`src/rtl/gpio_irq_arbiter_if.sv`:
```
// gpio_irq_arbiter_if: IRQ/ACK handshake between the GPIO interrupt arbiter and the core.
//
// Signals:
//   irq     - interrupt request to the core
//   irq_id  - index of the requesting pin, valid while irq=1
//   irq_ack - core acknowledge, only observed while irq=1
//
// Modports:
//   master - arbiter side (drives irq/irq_id, samples irq_ack)
//   slave  - core side
//
// ID_W must match the ID_W of the gpio_irq_arbiter instance it is attached to.

interface gpio_irq_arbiter_if #(
    parameter int unsigned ID_W = 5
);
    logic            irq;
    logic [ID_W-1:0] irq_id;
    logic            irq_ack;

    modport master (
        output irq,
        output irq_id,
        input  irq_ack
    );

    modport slave (
        input  irq,
        input  irq_id,
        output irq_ack
    );
endinterface

```
`src/rtl/gpio_irq_arbiter.sv`:
```
// gpio_irq_arbiter: masks the per-pin GPIO interrupt lines, arbitrates them down to a single
// interrupt ID, presents it to the core over an IRQ/ACK handshake, then pulses the matching
// irqres clear strobe and checks that the source actually dropped.
//
// Ports:
//   clk       - system clock
//   rst_n     - asynchronous active-low reset
//   intr      - per-pin latched interrupt levels from the pin mux
//   irq_mask  - per-pin enable, 1 = source may raise an interrupt
//   irqres    - per-pin clear strobe back to the pin mux (one-hot, one cycle)
//   pending   - registered intr & irq_mask for status readback
//   clr_err   - sticky: a source stayed high CLR_WAIT cycles after its clear strobe
//   err_clr   - clears clr_err (a simultaneous new error wins)
//   bus       - IRQ/ACK handshake to the core (master side)
//
// Build option:
//   GPIO_IRQ_RR_EN - when defined, round-robin arbitration starting after the last
//                    acknowledged ID; otherwise fixed priority, lowest index wins.
//
// Parameters: NUM_PINS sources, ID_W-bit IDs (2**ID_W >= NUM_PINS), CLR_WAIT >= 1.

module gpio_irq_arbiter #(
    parameter int unsigned NUM_PINS = 24,
    parameter int unsigned ID_W     = 5,
    parameter int unsigned CLR_WAIT = 4
) (
    input  logic                clk,
    input  logic                rst_n,
    input  logic [NUM_PINS-1:0] intr,
    input  logic [NUM_PINS-1:0] irq_mask,
    output logic [NUM_PINS-1:0] irqres,
    output logic [NUM_PINS-1:0] pending,
    output logic                clr_err,
    input  logic                err_clr,
    gpio_irq_arbiter_if.master  bus
);

    localparam int unsigned CNT_W = (CLR_WAIT > 1) ? $clog2(CLR_WAIT) : 1;

    typedef enum logic [1:0] {
        StIdle,
        StReq,
        StClear,
        StWaitLow
    } state_e;

    state_e              state_q, state_d;
    logic [NUM_PINS-1:0] intr_q;
    logic [NUM_PINS-1:0] pend;
    logic [NUM_PINS-1:0] pending_q;
    logic [ID_W-1:0]     id_q, id_d;
    logic [CNT_W-1:0]    cnt_q, cnt_d;
    logic                clr_err_q, clr_err_d;
    logic                err_set;
    logic                ack_take;
    logic [NUM_PINS-1:0] id_onehot;
    logic                win_found;
    logic [ID_W-1:0]     win_id;

    // Mask is applied after the input register so mask changes act on the very next decision.
    assign pend      = intr_q & irq_mask;
    assign id_onehot = NUM_PINS'(1) << id_q;

`ifdef GPIO_IRQ_RR_EN
    logic [ID_W-1:0]       last_id_q;
    logic [ID_W-1:0]       rr_base;
    logic [2*NUM_PINS-1:0] rr_dbl;
    int unsigned           rr_sum;

    // Rotate pend so the search start lands at bit 0, find the lowest set bit, then
    // map the offset back to a pin index with a single wrap.
    always_comb begin
        win_found = 1'b0;
        win_id    = '0;
        rr_sum    = 0;
        rr_base   = (last_id_q == ID_W'(NUM_PINS - 1)) ? '0 : last_id_q + 1'b1;
        rr_dbl    = {pend, pend} >> rr_base;
        for (int i = NUM_PINS - 1; i >= 0; i--) begin
            if (rr_dbl[i]) begin
                win_found = 1'b1;
                rr_sum    = int'(unsigned'(rr_base)) + i;
            end
        end
        if (rr_sum >= NUM_PINS) begin
            rr_sum = rr_sum - NUM_PINS;
        end
        win_id = ID_W'(rr_sum);
    end

    always_ff @(posedge clk or negedge rst_n) begin
        if (!rst_n) begin
            last_id_q <= ID_W'(NUM_PINS - 1);
        end else if (ack_take) begin
            last_id_q <= id_q;
        end
    end
`else
    // Downward scan so the lowest set index is the last (winning) assignment.
    always_comb begin
        win_found = 1'b0;
        win_id    = '0;
        for (int i = NUM_PINS - 1; i >= 0; i--) begin
            if (pend[i]) begin
                win_found = 1'b1;
                win_id    = ID_W'(i);
            end
        end
    end
`endif

    always_comb begin
        state_d   = state_q;
        id_d      = id_q;
        cnt_d     = cnt_q;
        err_set   = 1'b0;
        ack_take  = 1'b0;
        irqres    = '0;
        case (state_q)
            StIdle: begin
                if (win_found) begin
                    id_d    = win_id;
                    state_d = StReq;
                end
            end
            StReq: begin
                // ACK takes precedence over a source withdrawing in the same cycle.
                if (bus.irq_ack) begin
                    ack_take = 1'b1;
                    state_d  = StClear;
                end else if ((pend & id_onehot) == '0) begin
                    state_d = StIdle;
                end
            end
            StClear: begin
                irqres  = id_onehot;
                cnt_d   = '0;
                state_d = StWaitLow;
            end
            StWaitLow: begin
                // intr_q lags the pin mux by a cycle, so the first look may still be high.
                if ((intr_q & id_onehot) == '0) begin
                    state_d = StIdle;
                end else if (cnt_q == CNT_W'(CLR_WAIT - 1)) begin
                    err_set = 1'b1;
                    state_d = StIdle;
                end else begin
                    cnt_d = cnt_q + 1'b1;
                end
            end
            default: state_d = StIdle;
        endcase

        if (err_set) begin
            clr_err_d = 1'b1;
        end else if (err_clr) begin
            clr_err_d = 1'b0;
        end else begin
            clr_err_d = clr_err_q;
        end
    end

    always_ff @(posedge clk or negedge rst_n) begin
        if (!rst_n) begin
            state_q   <= StIdle;
            intr_q    <= '0;
            pending_q <= '0;
            id_q      <= '0;
            cnt_q     <= '0;
            clr_err_q <= 1'b0;
        end else begin
            state_q   <= state_d;
            intr_q    <= intr;
            pending_q <= pend;
            id_q      <= id_d;
            cnt_q     <= cnt_d;
            clr_err_q <= clr_err_d;
        end
    end

    assign bus.irq    = (state_q == StReq);
    assign bus.irq_id = id_q;
    assign pending    = pending_q;
    assign clr_err    = clr_err_q;

endmodule

```
`src/flat_wrapper.sv`:
```
// flat-port wrapper written by rule: the top's interface ports become plain ports
module gpio_irq_arbiter_flat 
#(
    parameter int unsigned NUM_PINS = 24,
    parameter int unsigned ID_W     = 5,
    parameter int unsigned CLR_WAIT = 4
)
  (clk, rst_n, intr, irq_mask, irqres, pending, clr_err, err_clr, bus_irq, bus_irq_id, bus_irq_ack);
  gpio_irq_arbiter_if #(.ID_W(ID_W)) bus_i ();
  input  logic clk;
  input  logic rst_n;
  input  logic [NUM_PINS-1:0] intr;
  input  logic [NUM_PINS-1:0] irq_mask;
  output logic [NUM_PINS-1:0] irqres;
  output logic [NUM_PINS-1:0] pending;
  output logic clr_err;
  input  logic err_clr;
  output wire logic [$bits(bus_i.irq)-1:0] bus_irq;
  output wire logic [$bits(bus_i.irq_id)-1:0] bus_irq_id;
  input wire logic [$bits(bus_i.irq_ack)-1:0] bus_irq_ack;
  assign bus_irq = bus_i.irq;
  assign bus_irq_id = bus_i.irq_id;
  assign bus_i.irq_ack = bus_irq_ack;
  gpio_irq_arbiter #(.NUM_PINS(NUM_PINS), .ID_W(ID_W), .CLR_WAIT(CLR_WAIT)) u_core (.clk(clk), .rst_n(rst_n), .intr(intr), .irq_mask(irq_mask), .irqres(irqres), .pending(pending), .clr_err(clr_err), .err_clr(err_clr), .bus(bus_i));
endmodule
```
`config.mk`:
```
export PLATFORM = ihp-sg13g2
export DESIGN_NAME = gpio_irq_arbiter_flat
export DESIGN_NICKNAME = d
export VERILOG_FILES = /design/src/rtl/gpio_irq_arbiter_if.sv /design/src/rtl/gpio_irq_arbiter.sv /design/src/flat_wrapper.sv
export SDC_FILE = /design/constraint.sdc
export NUM_CORES = 1
export LEC_CHECK = 0
export BUFFER_PORTS_ARGS = -buffer_cell sg13g2_buf_4
export CAP_MARGIN = 20
export CORE_ASPECT_RATIO = 1.2
export CORE_MARGIN = 30
export CORE_UTILIZATION = 40
export CTS_CLUSTER_DIAMETER = 80
export DETAILED_ROUTE_END_ITERATION = 8
export GPL_TIMING_DRIVEN = 0
export PLACE_DENSITY = 0.66
export SETUP_SLACK_MARGIN = 0.15
export SLEW_MARGIN = 20
export SYNTH_ARGS = -nofsm -noshare
export SYNTH_HDL_FRONTEND = slang
export SYNTH_SLANG_ARGS = --single-unit
```
`constraint.sdc`:
```
create_clock -name clk -period 3.2 [get_ports clk]
set_clock_uncertainty 0.15 [all_clocks]
set_input_delay 0.32 -clock clk [delete_from_list [all_inputs] [get_ports clk]]
set_output_delay 0.32 -clock clk [all_outputs]
set_load 0.05 [all_outputs]
```
==> results.txt, run 1 <==
Status - finished with violations
Failing checks - fanout limit
CTS Buf Count - 17
Drt pass-1 iters - 4
I/O pins - 107
Worst r2r dst - u_core.state_q[0]
Core Area - 13100 µm²
Vias per Instance - 6.13
Area delta synth->final - 47.2%
Worst-path maximum fanout - 8
WHS Path Cells - 2
Power Dens Cells - 330 nW/µm²
Simple-Gate Fraction of Synth Area - 25.9%
Post-Synthesis Cell Area - 5340 µm²
Largest net degree at the start of global routing - 17
Worst slew margin - 88.6%
First-pass GRT wire length - 23.1 mm
Root Driver - buf_4
Total Routed Length - 16.1 mm
Hold EP - u_core.pending[11]
Post-synthesis compound-gate area fraction - 12.5%
Critical-path cell list - buf_8 -> buf_8 -> buf_1 -> buf_4 -> buf_1 -> nor2_1 -> nand2_1 -> nor3_1 -> buf_4
H-tree levels - 4
Worst Reg-to-Reg Cells - 11
Worst flop-to-flop path startpoint - u_core.bus.irq_id[0]
Worst endpoint required time - 2730 ps
Placed Cells - 439
Top delay family on crit path - buffers and inverters
Port Buf Inserts - 106
Remaining global-route overflow - 0
Overall routing resource usage - 7.19%
R2r setup slk - 1300 ps
Xor-xnor portion of the synthesized cell area - 0%
Post-layout util - 59.9%
Max Slew Vio Count - 0
Final period utilization - 71.7%
Final setup fails - 0
Largest family of logic cells by synthesized area - simple AND/OR/NAND/NOR gates
Initial antenna violation count - 0
CTS tree - built
Endpoints failing hold - 0
Clock Sinks - 58
Yosys warns - 1
Clock transition at path regs - 30 ps
Hold/Removal Path Class - in -> reg
WL/cell - 32.9 µm
CTS resizes - 0
Starting Density - 40.7%
Clock Path Buffers - 2
# rows - 33
Slowest-stage cell, CP - dfrbpq_1
Sequential share of the synthesized area - 53.2%
Setup crit end kind - output port
Worst hold start - irq_mask[11]
Vias in the first global route - 2935
Initial drt markers - 224
Die span in y - 187 µm
DRT antenna net count - 0
Vias post-DR - 2989
Clk Latency, worst-skew pair - 330 ps
Pins over their fanout limit - 1
Nets - 536
Die area - 30900 µm²
Inserted Diodes - 0
Number of synthesized register bits - 58
Crit path time final - 2300 ps
Crit Path Class - reg -> out
Synth cell types - 31
Max incr delay on CP - 200 ps
Peak supply drop - 4230 µV
Crit path arrival time - 1830 ps
Syn_area_per_cell - 17.0 µm²
DRC viols - 0
RSZ-0062 raised after global routing - no
P_leak - 398 nW
Setup_tns - 0 ps
Multiplexer share of the synthesized area - 3.50%
Final cell count without fillers - 488
Mapped Cells - 315
Proportion of layout cells with a drive suffix above 1 - 28.3%
Max cap viols - 0
Post-DP HPWL - 13.2 mm
Syn Nets - 367
Crit path launch type - flop
Slew @ Worst Pin - 285 ps
Fmax - 436 MHz
RD Place Congestion - 0.539
Die width - 165 µm
N_taps - 0
Worst path buffer plus inverter count - 6
Yosys cell counts:
cell / number / area, µm²
dfrbpq_1: 58 / 2840
nand2_1: 30 / 218
nor2_1: 23 / 167
o21ai_1: 23 / 209
and2_1: 20 / 181
a22oi_1: 19 / 206
inv_1: 18 / 98.0
nor3_1: 16 / 145
nand2b_1: 14 / 127
a21oi_1: 13 / 118
nor2b_1: 13 / 118
nand4_1: 10 / 109
nand3_1: 9 / 81.6
mux2_1: 7 / 127
a21o_1: 5 / 63.5
a221oi_1: 5 / 72.6
buf_4: 4 / 58.1
nand3b_1: 4 / 50.8
and4_1: 3 / 43.5
buf_8: 3 / 70.8
mux2_2: 3 / 59.9
or3_1: 3 / 38.1
and3_1: 2 / 25.4
buf_2: 2 / 18.1
or4_1: 2 / 29.0
buf_1: 1 / 7.26
inv_2: 1 / 7.26
nor2b_2: 1 / 12.7
nor3_2: 1 / 16.3
nor4_1: 1 / 10.9
or2_1: 1 / 9.07
layout make-up:
| class | instances | area, µm² |
|---|---|---|
| buffer | 10 | 154 |
| clock buffer | 17 | 392 |
| clock inverter | 6 | 32.7 |
| fill | 693 | 5250 |
| inverter | 19 | 105 |
| multi-input combinational | 228 | 2240 |
| sequential | 58 | 2840 |
| timing repair buffer | 150 | 2090 |
report_power, final:
part / total [mW] / internal (mW) / switching [mW]
registers: 1.12 / 1.07 / 0.0470
clock network: 0.590 / 0.381 / 0.209
logic: 0.881 / 0.374 / 0.506
layout by cell type, fill, tap and decap left out, drive strengths merged, types with 9 or more instances in the layout:
master,synthesis,layout
nand2,30,30
dfrbpq,58,58
a21oi,13,13
nand3,9,9
o21ai,23,23
and2,20,20
inv,19,25
a22oi,19,19
mux2,10,10
nand4,10,10
nor3,17,17
nor2,23,23
nor2b,14,14
dlygate4sd3,0,26
nand2b,14,14
buf,10,151
stage by stage:
stage	total power, mW	cell area, µm²	hold WS, ps	worst slack, ps
after floorplan	1.68	5340	128	1430
after global placement	1.95	6880	143	1560
after detailed placement	1.98	7010	136	1250
after CTS	2.60	7840	13.3	882
after global routing	2.70	7860	2.96	773
final	2.59	7860	31.1	904
registers in the layout (all words and copies together) (netlist names):
name               cells
u_core.intr_q         24
u_core.pending        24
u_core.state_q         2
u_core.clr_err         1
u_core.cnt_q           2
u_core.bus.irq_id      5
how the worst max path moves through the flow:
stage	endpoint	cells past startpoint	startpoint
4_1_cts	irqres[16]	9	u_core.bus.irq_id[0]
2_1_floorplan	irqres[9]	4	u_core.bus.irq_id[0]
3_3_place_gp	u_core.bus.irq_id[1]	6	irq_mask[11]
3_5_place_dp	irqres[16]	9	u_core.bus.irq_id[0]
5_1_grt	irqres[16]	9	u_core.bus.irq_id[0]
6_report	irqres[16]	9	u_core.bus.irq_id[0]
metal layers:
layer	GRT usage (%)	wire length [µm]	up-vias
Metal5	0	42	-
Metal3	9.95	6280	120
Metal2	19.9	8760	1362
Metal4	0.0742	970	7
Metal1	-	-	1500
cells by family after synthesis:
group | after synthesis
mux | 10
flops | 58
simple gates | 153
compound gates | 65
buf+inv | 29
repair_timing:
item                                   4_1_cts  5_1_grt
hold buffers                                25        1
setup buffers                                0        0
endpoints found under the hold margin       25        1
(Power assumes the default switching activity.)
==> inputs of run 2 (changes only) <==
Clock period 3.2 ns to 2.3 ns, I/O delays scaled along.
==> results.txt, run 2 (synthesis results as in run 1) <==
Status - finished with violations
Failing checks - fanout limit
Port Buf Inserts - 106 (unchanged)
Worst endpoint required time - 1920 ps (-810 ps)
Setup crit end kind - output port
Final setup fails - 0 (unchanged)
Post-DP HPWL - 13.2 mm (unchanged)
Die width - 165 µm (unchanged)
Remaining global-route overflow - 0 (unchanged)
Final Instance Area - 8270 µm² (+5.3%)
Worst setup margin - 265 ps (-639 ps)
Worst-path maximum fanout - 8 (unchanged)
Leading cell type in the layout, fill and taps excluded - buf_4
Crit path time final - 2030 ps
Crit path launch type - flop
Worst path buffer plus inverter count - 5 (-1)
Fmax - 491 MHz
I/O pins - 107 (unchanged)
Drt pass-1 iters - 4 (unchanged)
Crit Path Class - reg -> out
Peak supply drop - 7700 µV (+82%)
Placed inst area - 7010 µm² (unchanged)
Area of the multi-input gates - 2260 µm² (+0.97%)
Largest net degree at the start of global routing - 17 (unchanged)
Power Dens Cells - 442 nW/µm² (+34%)
Proportion of layout cells with a drive suffix above 1 - 28.1% (-0.15 points)
Clock Path Buffers - 2 (unchanged)
Slowest-stage cell, CP - dfrbpq_1
P_leak - 380 nW (-4.5%)
Crit path arrival time - 1650 ps (-180 ps)
Inserted Diodes - 0 (unchanged)
RD Place Congestion - 0.539 (unchanged)
Fill cells - 666 (-3.9%)
# rows - 33 (unchanged)
Starting Density - 40.7% (unchanged)
CTS tree - built
DRT antenna net count - 0 (unchanged)
Die area - 30900 µm² (unchanged)
Clock Sinks - 58 (unchanged)
H-tree levels - 4 (unchanged)
Area delta synth->final - 54.9%
Root Driver - buf_4
Max cap viols - 0 (unchanged)
Clk Latency, worst-skew pair - 330 ps (about the same)
Nets - 560 (+4.5%)
Initial drt markers - 273 (+22%)
CTS Buf Count - 17 (unchanged)
Max incr delay on CP - 200 ps (about the same)
Endpoints failing hold - 0 (unchanged)
Die span in y - 187 µm (unchanged)
Overall routing resource usage - 7.40% (+0.21 points)
Slew @ Worst Pin - 304 ps (+18.5 ps)
First-pass GRT wire length - 24.0 mm (+3.6%)
Max Slew Vio Count - 0 (unchanged)
Setup_tns - 0 ps (unchanged)
Top delay family on crit path - buffers and inverters
DP Worst Slack - 432 ps (-822 ps)
WL/cell - 32.3 µm (-1.8%)
Core Area - 13100 µm² (unchanged)
Pins over their fanout limit - 1 (unchanged)
Vias per Instance - 6.02 (-1.8%)
Vias in the first global route - 3095 (+5.5%)
Total Routed Length - 16.5 mm (+3.0%)
Hold/Removal Path Class - reg -> reg
Most frequent cells in the layout - buf_4 (111), dfrbpq_1 (58), dlygate4sd3_1 (50)
Initial antenna violation count - 0 (unchanged)
Worst slew margin - 87.9% (-0.74 points)
Critical-path cell list - buf_8 -> buf_1 -> buf_4 -> buf_1 -> nand2b_1 -> nor3_1 -> buf_4
Register Area - 2840 µm² (unchanged)
Final period utilization - 88.5%
RSZ-0062 raised after global routing - no
DRC viols - 0 (unchanged)
Vias post-DR - 3081 (+3.1%)
Clock transition at path regs - 30 ps (about the same)
N_taps - 0 (unchanged)
run 2: cell count changes in the layout (fill, tap and decap cells not counted), sizes merged:
cell / change
dlygate4sd3: +24
run 2: path summary, 6_finish.rpt:
| kind | startpoint | end | slack, ps | cells past startpoint |
|---|---|---|---|---|
| worst max-delay path | u_core.bus.irq_id[4] | irqres[19] | 270 | 7 |
| worst min-delay path | u_core.clr_err | u_core.clr_err | 150 | 2 |
| worst max register to register | u_core.bus.irq_id[4] | u_core.cnt_q[0] | 430 | 9 |
| worst min register to register | u_core.clr_err | u_core.clr_err | 150 | 2 |
| max in group asynchronous | rst_n | u_core.intr_q[0] | 1460 | 3 |
| min in group asynchronous | rst_n | u_core.bus.irq_id[1] | 160 | 2 |
run 2: final cells by class:
type                       count  share of cell area, %
sequential                    58                   34.3
multi-input combinational    228                   27.3
inverter                      19                   1.27
buffer                        10                   1.86
clock buffer                  17                   4.74
timing repair buffer         174                   30.1
clock inverter                 6                  0.395
run 2: worst register-to-register path, delay by kind of cell, from the launching register on:
| kind | cells | stage delay (ps) |
|---|---|---|
| buf+inv | 4 | 600 |
| compound gates | 1 | 140 |
| flops | 1 | 200 |
| simple gates | 4 | 650 |
run 2: repair_timing:
action | CTS | global route
resized for setup | 1 | 5
hold buffers | 50 | 0
setup buffers | 0 | 0
setup endpoints to repair | 1 | 9
endpoints found under the hold margin | 50 | 0
run 2: stage by stage:
stage / std cells / utilization, % / hold slack [ps] / total power, mW
floorplan: 315 / - / 112 / 2.33
global placement: 421 / 52.5 / 143 / 2.71
detailed placement: 439 / 53.5 / 136 / 2.75
CTS: 512 / 63.0 / 146 / 3.64
global route: 512 / 63.1 / 163 / 3.80
finish: 512 / 63.1 / 146 / 3.66
run 2: metal layers:
metal	track usage, %	wire length (µm)
Metal2	20.4	9450
Metal3	10.1	6390
Metal4	0.223	690
Metal5	0	13
run 2: where the power goes:
part | switching [mW] | total [mW] | internal, mW
clock network | 0.296 | 0.827 | 0.531
logic | 0.724 | 1.27 | 0.546
registers | 0.0655 | 1.56 | 1.49
==> inputs of run 3 (changes only) <==
Settings changed: CORE_UTILIZATION 40 to 53, CTS_BUF_LIST set to sg13g2_buf_4, PLACE_DENSITY 0.66 to 0.84.
==> results.txt, run 3 (synthesis results as in run 1) <==
Final period utilization - 92.0% (+3.5 points)
Crit path launch type - flop
Initial antenna violation count - 0 (unchanged)
Area delta synth->final - 51.1%
H-tree levels - 4 (unchanged)
Clock transition at path regs - 40 ps (about the same)
Max Slew Vio Count - 0 (unchanged)
Nets - 558 (-0.36%)
I/O pins - 107 (unchanged)
Pins over their fanout limit - 1 (unchanged)
Cell Int Power - 2.31 mW (-10%)
Worst-path maximum fanout - 8 (unchanged)
Worst slew margin - 87.3% (-0.57 points)
N_taps - 0 (unchanged)
Worst path buffer plus inverter count - 6 (+1)
Max incr delay on CP - 190 ps (about the same)
Clock Sinks - 58 (unchanged)
Combinational share of power - 37.4% (+2.6 points)
Sw Share - 30.9% (+1.1 points)
Final Instance Area - 8070 µm² (-2.5%)
Pwr Total - 3.33 mW (-8.8%)
Endpoints failing hold - 0 (unchanged)
Starting Density - 53.4% (+13 points)
Sequential Power Share - 46.7% (+4.1 points)
Cell count along the critical path - 9 (+2)
WL Metal3 - 6.28 mm (-1.7%)
CTS tree - built
WL/cell - 32.4 µm (+0.19%)
Die width - 152 µm (-8.4%)
Worst flop-to-flop path startpoint - u_core.bus.irq_id[0]
Fmax - 473 MHz (-3.8%)
Initial drt markers - 251 (-8.1%)
Overall routing resource usage - 8.64% (+1.2 points)
WHS Path Cells - 3 (+1)
Worst Reg-to-Reg Cells - 10 (+1)
Failing checks - fanout limit
Slew @ Worst Pin - 318 ps (+14.2 ps)
Top delay family on crit path - buffers and inverters
Setup_tns - 0 ps (unchanged)
Port Buf Inserts - 106 (unchanged)
Crit Path Class - reg -> out
Vias in the first global route - 3134 (+1.3%)
P_leak - 203 nW (-46%)
Status - finished with violations
Post-DP HPWL - 12.6 mm (-4.5%)
RD Place Congestion - 0.540 (+0.11%)
Leading cell type in the layout, fill and taps excluded - buf_4
Hold EP - u_core.pending[4]
First-pass GRT wire length - 23.9 mm (-0.15%)
Final setup fails - 0 (unchanged)
Crit path arrival time - 1740 ps (+90 ps)
Die area - 25800 µm² (-17%)
DRT antenna net count - 0 (unchanged)
Proportion of layout cells with a drive suffix above 1 - 27.3% (-0.87 points)
Clk pwr share - 16.0% (-6.6 points)
# rows - 29 (-12%)
Crit path time final - 2120 ps (+81.1 ps)
Drt pass-1 iters - 5 (+1)
Critical-path cell list - buf_8 -> buf_8 -> buf_1 -> buf_4 -> buf_1 -> nor2_1 -> nand2_1 -> nor3_1 -> buf_4
Most frequent cells in the layout - buf_4 (127), dfrbpq_1 (58), dlygate4sd3_1 (47)
NetSw - 1.03 mW (-5.3%)
Die span in y - 170 µm (-8.9%)
Slowest-stage cell, CP - dfrbpq_1
WL Metal2 - 8.80 mm (-6.9%)
RSZ-0062 raised after global routing - yes
Worst r2r dst - u_core.state_q[0]
Worst hold start - irq_mask[4]
DRC viols - 0 (unchanged)
Setup crit end kind - output port
Inserted Diodes - 0 (unchanged)
Peak supply drop - 4190 µV (-46%)
Clock Path Buffers - 2 (unchanged)
Vias per Instance - 6.49 (+7.9%)
Worst endpoint required time - 1920 ps (about the same)
Placed inst area - 7020 µm² (+0.10%)
Largest net degree at the start of global routing - 17 (unchanged)
Postcts setup bufs - 0 (unchanged)
CTS Buf Count - 17 (unchanged)
Core Area - 10000 µm² (-24%)
WL Metal4 - 1.38 mm (+100%)
Fill cells - 373 (-44%)
Clk Latency, worst-skew pair - 290 ps (-40 ps)
Remaining global-route overflow - 0 (unchanged)
Root Driver - buf_4
Total Routed Length - 16.5 mm (-0.21%)
Max cap viols - 0 (unchanged)
Hold/Removal Path Class - in -> reg
Post-layout util - 80.7% (+18 points)
R2r setup slk - 410 ps (-20 ps)
Power Dens Cells - 413 nW/µm² (-6.5%)
Vias post-DR - 3311 (+7.5%)
run 3: stage by stage:
step                      std cells  setup slack, ps  hold WS, ps
final                           510              184         24.3
after detailed placement        440              498          146
after global placement          421              795          137
after global routing            510              106         5.35
after floorplan                 315              625          112
after CTS                       505              173        0.542
run 3: power by group through the flow:
stage / logic [mW] / clock network (mW) / registers (mW)
final: 1.25 / 0.533 / 1.56
after global placement: 1.12 / 0 / 1.56
after detailed placement: 1.17 / 0 / 1.57
after floorplan: 0.686 / 0 / 1.65
after global routing: 1.33 / 0.589 / 1.56
after CTS: 1.22 / 0.537 / 1.55
run 3: final cells by class:
| class | count | area [µm²] | area share [%] |
|---|---|---|---|
| Buffer | 10 | 154 | 1.91 |
| Clock buffer | 17 | 247 | 3.06 |
| Clock inverter | 6 | 32.7 | 0.405 |
| Inverter | 19 | 105 | 1.30 |
| Multi-Input combinational cell | 228 | 2250 | 27.8 |
| Sequential cell | 58 | 2840 | 35.2 |
| Timing Repair Buffer | 172 | 2440 | 30.3 |
run 3: worst max-delay path by stage:
stage / slack, ps / start / end
final: 180 / u_core.bus.irq_id[0] / irqres[20]
after global routing: 110 / u_core.bus.irq_id[0] / irqres[20]
after CTS: 170 / u_core.bus.irq_id[0] / irqres[16]
after detailed placement: 500 / u_core.bus.irq_id[0] / irqres[16]
after global placement: 790 / irq_mask[11] / u_core.bus.irq_id[1]
after floorplan: 620 / u_core.bus.irq_id[0] / irqres[9]
run 3: worst reg2reg max path, stage delays in order, from the launching register on:
cell and delay (ps):
dfrbpq_1 200, buf_8 100, buf_8 70, buf_1 190, buf_4 170, buf_1 180
mux2_1 170, o21ai_1 80, a221oi_1 220, a21o_1 160, nand3_1 70
run 3: per-layer routing:
layer,GRT usage (%),part of all wire (%),vias up
Metal1,-,-,1546
Metal5,0,0.30,-
Metal2,24.4,53,1510
Metal3,11.5,38,244
Metal4,0.410,8.4,11
run 3: what timing repair did:
item / in CTS / in global routing
gates resized for setup: 0 / 1
setup endpoints to repair: 0 / 5
hold endpoints to repair: 42 / 5
hold buffers: 42 / 5
